### src/rtl/addsub_pkg.sv
// -----------------------------------------------------------------------------
// addsub_pkg
// Shared definitions for the pipelined add/subtract unit:
//   - seg_w / nblk : geometry helpers used to size localparams
//   - cfg_ok       : legality check for (WIDTH, BLOCK, STAGES)
//   - flags_t      : condition flags presented with each result
// -----------------------------------------------------------------------------
package addsub_pkg;

  typedef struct packed {
    logic c;     // carry out of the MSB (subtract: 1 = no borrow)
    logic ovf;   // two's-complement overflow
    logic zero;  // result is all zeros
    logic neg;   // result MSB
  } flags_t;

  // Bits handled by one pipeline stage.
  function automatic int seg_w(input int width, input int stages);
    return width / stages;
  endfunction

  // Carry blocks per pipeline stage.
  function automatic int nblk(input int seg, input int block);
    return seg / block;
  endfunction

  // Every stage must hold a whole number of carry blocks.
  function automatic bit cfg_ok(input int width, input int block, input int stages);
    return (block >= 1) && (stages >= 1) && (width >= 1) &&
           ((width % (block * stages)) == 0);
  endfunction

endpackage

### src/rtl/cla_block.sv
// -----------------------------------------------------------------------------
// cla_block
// BLOCK-bit generate/propagate adder slice.
//   a, b   : operand bits (b already inverted for subtract)
//   ci     : carry into bit 0
//   s      : sum bits
//   co     : carry out of bit BLOCK-1
//   c_msb  : carry into bit BLOCK-1 (XOR with co gives signed overflow when
//            this slice holds the word MSB)
// -----------------------------------------------------------------------------
module cla_block #(
  parameter int BLOCK = 4
) (
  input  logic [BLOCK-1:0] a,
  input  logic [BLOCK-1:0] b,
  input  logic             ci,
  output logic [BLOCK-1:0] s,
  output logic             co,
  output logic             c_msb
);

  logic [BLOCK-1:0] g;
  logic [BLOCK-1:0] p;
  logic [BLOCK:0]   c;

  assign g = a & b;
  assign p = a ^ b;

  // Unrolled by synthesis into the flat lookahead terms c[i+1] = g | p&c.
  always_comb begin
    // NOTE: c[0] is assigned first and the loop writes every higher bit, so
    // each bit of c is driven on every evaluation and no latch is inferred.
    c[0] = ci;
    for (int i = 0; i < BLOCK; i++) begin
      c[i+1] = g[i] | (p[i] & c[i]);
    end
  end

  assign s     = p ^ c[BLOCK-1:0];
  assign co    = c[BLOCK];
  assign c_msb = c[BLOCK-1];

endmodule

### src/rtl/pipe_addsub.sv
// -----------------------------------------------------------------------------
// pipe_addsub
// Pipelined add/subtract unit with valid/ready on both sides.
//   Parameters: WIDTH (operand width), BLOCK (carry block size),
//               STAGES (pipeline register stages, 1..WIDTH/BLOCK)
//   Input side : i_valid / o_ready, operands i_va, i_vb, i_c0 (carry/borrow
//                in), i_sub (0 add, 1 subtract)
//   Output side: o_valid / i_ready, result o_v and flags o_c, o_ovf,
//                o_zero, o_neg (flags derived from the final stage registers)
//   Clock/reset: i_clk rising edge, i_rst_n asynchronous active-low
//
// The word is cut into STAGES segments. Stage k adds segment k using the
// carry registered by stage k-1; the untouched upper operand bits and the
// already finished lower result bits ride along in the stage registers.
// The whole pipe advances together whenever the output is empty or taken.
// -----------------------------------------------------------------------------
module pipe_addsub
  import addsub_pkg::*;
#(
  parameter int WIDTH  = 32,
  parameter int BLOCK  = 4,
  parameter int STAGES = 2
) (
  input  logic             i_clk,
  input  logic             i_rst_n,
  input  logic             i_valid,
  output logic             o_ready,
  input  logic [WIDTH-1:0] i_va,
  input  logic [WIDTH-1:0] i_vb,
  input  logic             i_c0,
  input  logic             i_sub,
  output logic             o_valid,
  input  logic             i_ready,
  output logic [WIDTH-1:0] o_v,
  output logic             o_c,
  output logic             o_ovf,
  output logic             o_zero,
  output logic             o_neg
);

  localparam int SEG  = seg_w(WIDTH, STAGES);
  localparam int NB   = nblk(SEG, BLOCK);
  localparam int LAST = STAGES - 1;

  if (!cfg_ok(WIDTH, BLOCK, STAGES)) begin : g_cfg_check
    $error("pipe_addsub: WIDTH must be a positive multiple of BLOCK*STAGES");
  end

  // A single advance for every stage: bubbles are only squeezed at the output.
  logic advance;
  assign advance = !o_valid || i_ready;
  assign o_ready = advance;

  for (genvar k = 0; k < STAGES; k++) begin : g_stg
    logic [WIDTH-1:0] a_in;
    logic [WIDTH-1:0] b_in;
    logic [WIDTH-1:0] r_in;
    logic             c_in;
    logic             v_in;

    logic [NB:0]      cc;     // carry chain through this stage's blocks
    logic [NB-1:0]    cm;     // carry into each block's top bit
    logic [SEG-1:0]   seg_s;
    logic [WIDTH-1:0] r_nx;

    logic             v_q;
    logic             c_q;
    logic             cm_q;
    logic [WIDTH-1:0] a_q;
    logic [WIDTH-1:0] b_q;
    logic [WIDTH-1:0] r_q;

    if (k == 0) begin : g_head
      // Subtract is A + ~B + !borrow, so both inversions happen once here.
      assign a_in = i_va;
      assign b_in = i_vb ^ {WIDTH{i_sub}};
      assign c_in = i_c0 ^ i_sub;
      assign r_in = '0;
      assign v_in = i_valid;
    end else begin : g_body
      assign a_in = g_stg[k-1].a_q;
      assign b_in = g_stg[k-1].b_q;
      assign c_in = g_stg[k-1].c_q;
      assign r_in = g_stg[k-1].r_q;
      assign v_in = g_stg[k-1].v_q;
    end

    assign cc[0] = c_in;

    for (genvar j = 0; j < NB; j++) begin : g_blk
      cla_block #(
        .BLOCK (BLOCK)
      ) u_cla (
        .a     (a_in[k*SEG + j*BLOCK +: BLOCK]),
        .b     (b_in[k*SEG + j*BLOCK +: BLOCK]),
        .ci    (cc[j]),
        .s     (seg_s[j*BLOCK +: BLOCK]),
        .co    (cc[j+1]),
        .c_msb (cm[j])
      );
    end

    // Merge this stage's segment into the result bits carried so far.
    always_comb begin
      r_nx = r_in;
      r_nx[k*SEG +: SEG] = seg_s;
    end

    always_ff @(posedge i_clk or negedge i_rst_n) begin
      if (!i_rst_n) begin
        // NOTE: data registers are cleared as well as the valid bit, so the
        // derived flags read as a clean zero result straight out of reset.
        v_q  <= 1'b0;
        c_q  <= 1'b0;
        cm_q <= 1'b0;
        a_q  <= '0;
        b_q  <= '0;
        r_q  <= '0;
      end else if (advance) begin
        // NOTE: non-blocking so every stage loads its predecessor's value
        // from before this edge, independent of block evaluation order.
        v_q <= v_in;
        // Bubbles move the valid bit only; payload registers keep their value.
        if (v_in) begin
          a_q  <= a_in;
          b_q  <= b_in;
          r_q  <= r_nx;
          c_q  <= cc[NB];
          cm_q <= cm[NB-1];
        end
      end
    end

    // Operand bits below the current segment, the last stage's operand copy
    // and the inner-block MSB carries are structurally dead; sink them here.
    logic unused_stg;
    assign unused_stg = ^{a_in, b_in, a_q, b_q, cm, cm_q};
  end

  flags_t flags;

  assign flags.c    = g_stg[LAST].c_q;
  assign flags.ovf  = g_stg[LAST].c_q ^ g_stg[LAST].cm_q;
  assign flags.zero = (g_stg[LAST].r_q == '0);
  assign flags.neg  = g_stg[LAST].r_q[WIDTH-1];

  assign o_valid = g_stg[LAST].v_q;
  assign o_v     = g_stg[LAST].r_q;
  assign o_c     = flags.c;
  assign o_ovf   = flags.ovf;
  assign o_zero  = flags.zero;
  assign o_neg   = flags.neg;

endmodule

### config.mk
export PLATFORM = asap7
export DESIGN_NAME = pipe_addsub
export DESIGN_NICKNAME = d
export VERILOG_FILES = /design/src/rtl/addsub_pkg.sv /design/src/rtl/cla_block.sv /design/src/rtl/pipe_addsub.sv
export SDC_FILE = /design/constraint.sdc
export NUM_CORES = 1
export LEC_CHECK = 0
export BUFFER_PORTS_ARGS = -buffer_cell BUFx4_ASAP7_75t_R
export CAP_MARGIN = 20
export CELL_PAD_IN_SITES_DETAIL_PLACEMENT = 1
export CELL_PAD_IN_SITES_GLOBAL_PLACEMENT = 2
export CORE_ASPECT_RATIO = 0.75
export CORE_MARGIN = 2.5
export CORE_UTILIZATION = 41
export CORNER = TC
export CTS_CLUSTER_SIZE = 40
export DETAILED_ROUTE_END_ITERATION = 16
export HOLD_SLACK_MARGIN = 3.0
export PLACE_DENSITY_LB_ADDON = 0.2
export SETUP_SLACK_MARGIN = 40.0
export SKIP_LAST_GASP = 1
export SLEW_MARGIN = 10
export SYNTH_ARGS = -nofsm -noshare
export SYNTH_HDL_FRONTEND = slang
export SYNTH_SLANG_ARGS = --single-unit
### constraint.sdc
# times in ps, capacitances in fF
create_clock -name i_clk -period 1558 [get_ports i_clk]
set_input_delay 155.8 -clock i_clk [delete_from_list [all_inputs] [get_ports i_clk]]
set_output_delay 155.8 -clock i_clk [all_outputs]
set_load 1 [all_outputs]
==> results.yml, run 1 <==
outcome:
  outcome: "completed"
placed_design:
  hpwl_mm: 1.15
  placed_area_um2: 84.2
  port-buffer-count: 107
  gp_congestion: 0.498
logic_synthesis:
  synth.cell_area_um2: 69.8
  synthCells: 458
  avgSynthCellArea_um2: 0.152
  seq_area_frac_synth: 0.462
  yosysWarningCount: 1
  synth_cell_type_count: 21
  synth_seq_cells: 85
worst_setup_path:
  crit_family: "adder cells"
  r2r_slack_ps: 768
  rr_startpoint: "g_stg[0].a_q[16]$_DFFE_PN0P_"
  critPathSlowestCell: "BUFx4"
  arrival_ps: 1003
  crit_path_max_incr_delay_ps: 51
  cp-start-kind: "input pin"
  crit_buf_inv: 15
  end_kind: "register"
  crit_required_ps: 1603
  path_max_fanout: 33
  critical_path.most_common_cell: "FAx1"
  crit_type: "input pin to register"
  cp-startpoint: "i_sub"
clock_tree:
  numClockSinks: 85
  hold_buffers: 0
  htreeDepth: 3
  numCtsBuffers: 9
  postCtsSetupBuffers: 0
  cts_max_path_buffers: 2
  cts_root_buf: "BUFx4"
  cts_tree: "done"
  cts_resized: 0
  cts.clk_slew.worst_paths_ps: 25
  clk_latency_ps: 65
power:
  sw_frac_of_total: 0.338
  sequentialPowerShare: 0.407
  power_frac_clock: 0.172
  leakagePower_nw: 56.8
  internal-power_mw: 0.167
  ir_worst_vdd_v: 0.000959
  combinationalPowerShare: 0.422
  total_power_mw: 0.253
  p_per_area_nw_per_um2: 2940
  p_sw_mw: 0.0855
hold_path:
  holdCritPathClass: "register to register"
  min_from: "g_stg[0].r_q[5]$_DFFE_PN0P_"
floorplanning:
  die_h_um: 16.3
  start_util: 0.420
  die_width_um: 20.1
  row_count: 41
  die_area_um2: 327
  io_pins: 108
  fp.coreArea_um2: 166
global_routing:
  groute.usage.overall: 0.0573
  grt_max_degree: 86
  overflow: 0
  grt_pass1_vias: 4455
  grt_pass1_wl_mm: 2.38
route:
  avgRoutedWirePerCell_um: 2.08
  wl_m4_um: 153
  drtPass1Iterations: 4
  routed.top_layer: "M5"
  m2_length_um: 557
  drt_iter0_drc: 89
  viasPerCell: 6.06
  drt-total-wl_mm: 1.51
  drc: 0
  via_count: 4402
  ant_nets: 0
  wl_m3_um: 692
timing:
  worst_slew_pin_slew_ps: 222
  setup_violations: 0
  setup_tns_ps: 0
  skew_ps: 4.60
  finalMaxSlewViolations: 0
  final-hold-violation-count: 0
  fin_crit_ps: 958
  period_share: 0.615
  fmaxAchievable_ghz: 1.04
  grt_setup_unrepaired: "no"
  maxSlewHeadroom: 0.305
finish:
  diodes: 0
  fillers: 1132
  register_area_um2: 32.2
  fin_area_um2: 86.2
  multi_input_area_um2: 30.2
  layout-drive-gt1-share: 0.382
  syn_to_final_growth_pct: 23.6
  final_nets: 741
flow_run:
  max_cap_violations: 0
==> worst reg2reg max path: cells and delay by family (launching register included) <==
family,cells,stage delay [ps]
adder cells (fa/ha/maj),16,415
AO/OA/AOI/OAI,1,17
buffers and inverters,16,283
flip-flops,1,58
==> flip-flops by register name (all words and copies together), names as in the netlist <==
register and count:
g_stg.a_q 16, g_stg.b_q 16, g_stg.c_q 1, g_stg.cm_q 1, g_stg.r_q 16, g_stg.v_q 1
o_c 1, o_v 32, o_valid 1
==> per-stage QoR <==
| stage | instances | hold WS [ps] | utilization | setup WS, ps |
|---|---|---|---|---|
| after detailed placement | 710 | 60.2 | 0.507 | 519 |
| final | 726 | 56.0 | 0.519 | 600 |
| after global placement | 710 | 59.4 | 0.507 | 533 |
| after CTS | 726 | 56.6 | 0.519 | 588 |
| after floorplan | 542 | 58.2 | - | 577 |
| after global routing | 726 | 58.0 | 0.519 | 542 |
==> per-layer routing <==
layer / vias to the layer above / track usage
M1: 1606 / -
M2: 2514 / 0.117
M3: 214 / 0.109
M4: 68 / 0.0308
M5: 0 / 0.0257
M6: 0 / 0
M7: - / 0
==> cells in the mapped netlist <==
cell,number,share of area
AO21x1,19,0.024
XOR2x2,17,0.039
NAND2x1,16,0.020
AND4x1,5,0.0073
BUFx3,4,0.0050
NOR2x1,3,0.0038
TIEHIx1,1,0.00063
INVx1,99,0.062
AND5x1,4,0.0067
DFFASRHQNx1,85,0.46
OA21x2,51,0.075
OAI21x1,1,0.0017
FAx1,32,0.094
BUFx4f,5,0.0084
BUFx2,8,0.0084
BUFx6f,8,0.017
OR2x2,1,0.0013
BUFx12f,1,0.0038
AOI21x1,49,0.082
AND2x2,32,0.040
XNOR2x2,17,0.039
==> layout make-up <==
type,count,area share
inverters,99,0.0502
flip-flops and latches,85,0.374
tie cells,85,0.0431
well taps,82,0.0277
multi-input cells,247,0.350
clock buffers,14,0.0211
repair buffers,112,0.132
clock inverters,2,0.00169
==> cell families (layout without fill, tap and decap cells) <==
group / after synthesis / in the layout / share of synthesized area
buffers and inverters: 125 / 227 / 0.104
AO/OA/AOI/OAI: 120 / 120 / 0.182
flip-flops: 85 / 85 / 0.462
AND/OR/NAND/NOR: 61 / 61 / 0.0792
XOR/XNOR: 34 / 34 / 0.0782
adder cells (fa/ha/maj): 32 / 32 / 0.0936
other: 1 / 85 / 0.000627
==> cell usage in the layout (no fill, tap or decap), drive strengths merged <==
cell type  Yosys  layout
XOR2          17      17
DFFASRHQN     85      85
AND4           5       5
AND2          32      32
AO21          19      19
BUF           26     126
OR2            1       1
OA21          51      51
NOR2           3       3
TIEHI          1      85
FA            32      32
AND5           4       4
XNOR2         17      17
OAI21          1       1
INV           99     101
NAND2         16      16
AOI21         49      49
==> path summary, 6_finish.rpt <==
path / to / cells past startpoint
max reg2reg: o_v[31]$_DFFE_PN0P_ / 33
max: g_stg[0].r_q[15]$_DFFE_PN0P_ / 33
min in group asynchronous: g_stg[0].a_q[20]$_DFFE_PN0P_ / 1
min: o_v[5]$_DFFE_PN0P_ / 1
min reg2reg: o_v[5]$_DFFE_PN0P_ / 1
max in group asynchronous: o_v[1]$_DFFE_PN0P_ / 1
==> power by group through the flow <==
stage          sequential [mW]  clock, mW  combinational (mW)
2_1_floorplan            0.102          0              0.0765
3_3_place_gp             0.105          0               0.107
3_5_place_dp             0.105          0               0.109
4_1_cts                  0.103     0.0440               0.109
5_1_grt                  0.105     0.0460               0.113
6_report                 0.103     0.0434               0.107
No activity file was read; power rests on OpenSTA's default activity.
==> run 2, diff against run 1 <==
- ABC_AREA: unset -> 1
- CORE_UTILIZATION: 41 -> 37
- clock period: 1558 -> 890 ps (I/O delays scaled with it)
==> run 2 against run 1 <==
- global-route usage shrank 0.52 points
- synthesized area grew 0.25%
- final cell count grew 3.7%
- largest power group unchanged
==> results.yml, run 2 <==
global_routing:
  groute.usage.overall: 0.0521
  grt_pass1_wl_mm: 2.32
  overflow: 0
  grt_pass1_vias: 4324
  grt_max_degree: 86
worst_setup_path:
  cp-start-kind: "input pin"
  worst-path-stages: 33
  critical_path.most_common_cell: "FAx1"
  end_kind: "register"
  r2r_cells: 34
  crit_path_max_incr_delay_ps: 48
  crit_family: "adder cells"
  crit_required_ps: 936
  crit_buf_inv: 15
  critPathSlowestCell: "FAx1"
  arrival_ps: 846
  crit_type: "input pin to register"
  path_max_fanout: 4
timing:
  setup_slack_ps: 90.7
  setup_violations: 0
  fmaxAchievable_ghz: 1.25
  fin_crit_ps: 799
  period_share: 0.898
  worst_slew_pin_slew_ps: 218
  grt_setup_unrepaired: "yes"
  skew_ps: 4.78
  final-hold-violation-count: 0
  finalMaxSlewViolations: 0
  setup_tns_ps: 0
  maxSlewHeadroom: 0.318
finish:
  layout-drive-gt1-share: 0.261
  finish.utilization: 0.472
  largest_reg_flops: 32
  final_nets: 764
  syn_to_final_growth_pct: 23.9
  layout_commonest_cell: "BUFx4"
  diodes: 0
  fin_cells: 753
  final_cell_mix: "BUFx4, INVx1, DFFASRHQNx1, TIEHIx1, NOR2x1"
floorplanning:
  fp.coreArea_um2: 184
  die_area_um2: 353
  die_width_um: 20.9
  start_util: 0.381
  die_h_um: 16.9
  io_pins: 108
  row_count: 43
hold_path:
  min_path_cells: 2
  holdCritPathClass: "input pin to register"
clock_tree:
  cts.clk_slew.worst_paths_ps: 29
  clk_latency_ps: 66
  numCtsBuffers: 9
  cts_root_buf: "BUFx4"
  cts_tree: "done"
  htreeDepth: 3
  numClockSinks: 85
  hold_buffers: 0
  cts_max_path_buffers: 2
logic_synthesis:
  synth_top_area_frac: 0.461
  ys.flop_type: "DFFASRHQNx1"
  synthCells: 479
  yosysWarningCount: 1
  avgSynthCellArea_um2: 0.146
  synth_common_cells: "INVx1, DFFASRHQNx1, NOR2x1, AO21x1, XOR2x2"
  synthMostInstantiatedCell: "INVx1"
  synthArstFlopShare: 1.00
  synth.cell_area_um2: 69.9
  seq_area_frac_synth: 0.461
  synth_cell_type_count: 21
  synth_area_leaders: "DFFASRHQNx1, NOR2x1, FAx1, AO21x1, XOR2x2"
  synth_seq_cells: 85
  synth_top_area_cell: "DFFASRHQNx1"
placed_design:
  port-buffer-count: 107
  hpwl_mm: 1.20
  placedCellCount: 735
  pre_cts_slack_ps: 10.0
  gp_congestion: 0.516
power:
  p_per_area_nw_per_um2: 5050
  total_power_mw: 0.437
  leakagePower_nw: 52.8
  ir_worst_vdd_v: 0.00219
route:
  drc: 0
  ant_nets: 0
  drtPass1Iterations: 4
  drt_iter0_drc: 138
  viasPerCell: 5.68
  drt-total-wl_mm: 1.48
  via_count: 4275
  avgRoutedWirePerCell_um: 1.97
flow_run:
  max_cap_violations: 0
outcome:
  outcome: "completed"
==> run 2: cell count changes in the layout (fill, tap and decap cells not counted), sizes merged, moves of 2 or more <==
cell	change
BUF	-2
INV	+3
XNOR2	-16
OA21	-50
AO21	+51
OR3	+15
AND5	-4
AND2	-31
AND4	-5
NAND2	+5
OAI21	+14
AOI21	-49
XOR2	+16
NOR2	+76
==> run 2: logic make-up (layout without fill, tap and decap cells) <==
kind of cell | after synthesis | in the layout | share of synthesized area
xor gates and xnor gates | 34 | 34 | 0.0780
buffers and inverters | 125 | 229 | 0.105
other | 1 | 85 | 0.000626
DFF | 85 | 85 | 0.461
adders and majority gates | 32 | 32 | 0.0934
and+or+nand+nor | 116 | 116 | 0.147
AOI/OAI and AO/OA | 86 | 86 | 0.115
==> run 2: report_power, final <==
part	leakage [nW]	switching, mW	internal [mW]	total (mW)
combinational	35.9	0.0910	0.0999	0.191
sequential	14.5	0.0260	0.146	0.172
clock	2.34	0.0425	0.0319	0.0744
total	52.8	0.159	0.278	0.437
==> run 2: cell type report <==
cell class | count | area (um2)
Tap cell | 86 | 2.51
Clock buffer | 12 | 1.40
Fill cell | 1201 | 97.0
Sequential cell | 85 | 32.2
Multi-Input combinational cell | 268 | 30.3
Inverter | 101 | 4.46
Tie cell | 85 | 3.72
Clock inverter | 4 | 0.671
Timing Repair Buffer | 112 | 11.4
==> run 2: path summary, 6_finish.rpt <==
path	startpoint	end	slack (ps)
max	i_sub	g_stg[0].r_q[15]$_DFFE_PN0P_	91
min	i_va[27]	g_stg[0].a_q[27]$_DFFE_PN0P_	46
max reg2reg	g_stg[0].a_q[16]$_DFFE_PN0P_	o_v[31]$_DFFE_PN0P_	94
min reg2reg	g_stg[0].r_q[2]$_DFFE_PN0P_	g_stg[0].r_q[2]$_DFFE_PN0P_	57
max in group asynchronous	i_rst_n	g_stg[0].c_q$_DFFE_PN0P_	778
min in group asynchronous	i_rst_n	o_v[25]$_DFFE_PN0P_	53
==> run 2: repair_timing <==
| item | CTS | global route |
|---|---|---|
| resized for setup | 0 | 1 |
| setup buffers | 0 | 2 |
| setup endpoints to repair | 0 | 2 |
==> run 2: through the flow <==
step | hold slack, ps | area, um2
finish | 45.9 | 86.6
detailed placement | 59.1 | 84.4
global route | 40.5 | 86.6
CTS | 43.8 | 86.5
global placement | 58.5 | 84.4
floorplan | 56.7 | 74.0
==> run 2: layer usage <==
metal  GRT usage  routed length [um]
M7             0                   0
M6             0                   0
M5        0.0235                 103
M4        0.0333                 179
M3        0.0895                 616
M2         0.112                 583
==> run 3, diff against run 2 <==
- CORE_ASPECT_RATIO: 0.75 -> 2
- CORE_UTILIZATION: 37 -> 40
- SETUP_SLACK_MARGIN: 40.0 -> 2.0
- clock period: 890 -> 975 ps (I/O delays scaled with it)
==> run 3 against run 2 <==
- clock power fell by 3.4%
- routed wire length rose by 4.1%
- design area rose by 1.5%
==> results.yml, run 3 (synthesized netlist as in run 2, its figures left out) <==
outcome:
  outcome: "completed"
finish:
  final_nets: 763
  syn_to_final_growth_pct: 25.8
  layout_commonest_cell: "BUFx4"
  fin_area_um2: 87.9
  largest_reg_flops: 32
  finish.utilization: 0.516
  diodes: 0
  multi_input_area_um2: 30.3
  register_area_um2: 32.2
  layout-drive-gt1-share: 0.257
  fillers: 1203
  final_cell_mix: "BUFx4, INVx1, DFFASRHQNx1, TIEHIx1, NOR2x1"
timing:
  fin_crit_ps: 847
  final-hold-violation-count: 0
  period_share: 0.869
  skew_ps: 5.38
  maxSlewHeadroom: 0.232
  setup_slack_ps: 128
  setup_violations: 0
  fmaxAchievable_ghz: 1.18
  whs_ps: 56.0
  setup_tns_ps: 0
  finalMaxSlewViolations: 0
  worst_slew_pin_slew_ps: 246
  grt_setup_unrepaired: "no"
power:
  p_per_area_nw_per_um2: 4590
  leakagePower_nw: 52.9
  internal-power_mw: 0.262
  p_sw_mw: 0.142
  combinationalPowerShare: 0.431
  sequentialPowerShare: 0.391
  ir_worst_vdd_v: 0.00124
  sw_frac_of_total: 0.352
  power_frac_clock: 0.178
worst_setup_path:
  crit_required_ps: 1022
  crit_path_max_incr_delay_ps: 48
  critPathSlowestCell: "FAx1"
  arrival_ps: 894
  critical_path.most_common_cell: "FAx1"
  crit_type: "input pin to register"
  end_kind: "register"
  cp-start-kind: "input pin"
  path_max_fanout: 4
placed_design:
  hpwl_mm: 1.28
  pre_cts_slack_ps: 47.6
  gp_congestion: 0.530
  placed_area_um2: 85.9
  port-buffer-count: 107
route:
  wl_m4_um: 187
  ant_nets: 0
  routed.top_layer: "M5"
  drt-total-wl_mm: 1.55
  drt_iter0_drc: 153
  wl_m3_um: 781
  avgRoutedWirePerCell_um: 1.93
  m2_length_um: 512
  drc: 0
  drtPass1Iterations: 3
  via_count: 4304
  viasPerCell: 5.37
floorplanning:
  io_pins: 108
  start_util: 0.410
  fp.coreArea_um2: 171
  die_h_um: 23.7
  die_width_um: 14.3
  die_area_um2: 340
  row_count: 68
global_routing:
  grt_pass1_wl_mm: 2.46
  overflow: 0
  grt_max_degree: 86
  grt_pass1_vias: 4557
  groute.usage.overall: 0.0572
hold_path:
  holdCritPathClass: "input pin to register"
clock_tree:
  htreeDepth: 3
  numClockSinks: 85
  cts_tree: "done"
  cts.clk_slew.worst_paths_ps: 26
  postCtsSetupBuffers: 0
  cts_resized: 0
  clk_latency_ps: 66
  cts_root_buf: "BUFx4"
  cts_max_path_buffers: 2
  hold_buffers: 0
  numCtsBuffers: 9
flow_run:
  max_cap_violations: 0
==> run 3: cell types whose count changed in the layout (fill, tap and decap cells not counted), sizes merged <==
cell     change
CKINVDC      -1
INV          -2
BUF          +1
==> run 3: final timing paths <==
path                                              start                      endpoint  slack, ps  cells past startpoint
min reg2reg                 g_stg[0].r_q[7]$_DFFE_PN0P_   g_stg[0].r_q[7]$_DFFE_PN0P_         57                      1
max in group asynchronous                       i_rst_n           o_v[29]$_DFFE_PN0P_        848                      1
max                                               i_sub  g_stg[0].r_q[15]$_DFFE_PN0P_        128                     33
min                                            i_va[18]  g_stg[0].a_q[18]$_DFFE_PN0P_         56                      2
min in group asynchronous                       i_rst_n  g_stg[0].b_q[24]$_DFFE_PN0P_         57                      1
max reg2reg                g_stg[0].a_q[16]$_DFFE_PN0P_           o_v[31]$_DFFE_PN0P_        177                     34
==> run 3: stage by stage <==
step                      power, mW  instances
final                         0.404        801
after detailed placement      0.339        786
after global routing          0.423        801
after floorplan               0.283        563
after global placement        0.336        786
after CTS                     0.410        801
==> run 3: layout make-up <==
| class | instances | share of cell area |
|---|---|---|
| well taps | 136 | 0.0451 |
| clock buffers | 14 | 0.0217 |
| flip-flops and latches | 85 | 0.366 |
| tie cells | 85 | 0.0423 |
| multi-input cells | 268 | 0.345 |
| inverters | 101 | 0.0506 |
| clock inverters | 1 | 0.000995 |
| repair buffers | 111 | 0.128 |
==> run 3: layer usage <==
| layer | vias up | global-route usage |
|---|---|---|
| M4 | 48 | 0.0382 |
| M3 | 191 | 0.119 |
| M2 | 2435 | 0.101 |
| M6 | 0 | 0 |
| M7 | - | 0 |
| M5 | 0 | 0.0211 |
| M1 | 1630 | - |
==> run 3: worst max-delay path: cells and delay by family <==
family                   cells  cell delay [ps]
buffers and inverters       15              295
adder cells (fa/ha/maj)     16              445
XOR/XNOR                     1               31
AO/OA/AOI/OAI                1               22
==> run 3: power groups by stage <==
| stage | combinational (mW) | sequential, mW | clock, mW |
|---|---|---|---|
| after floorplan | 0.125 | 0.158 | 0 |
| after global placement | 0.176 | 0.160 | 0 |
| after detailed placement | 0.178 | 0.161 | 0 |
| after CTS | 0.178 | 0.158 | 0.0732 |
| after global routing | 0.187 | 0.160 | 0.0765 |
| final | 0.174 | 0.158 | 0.0719 |
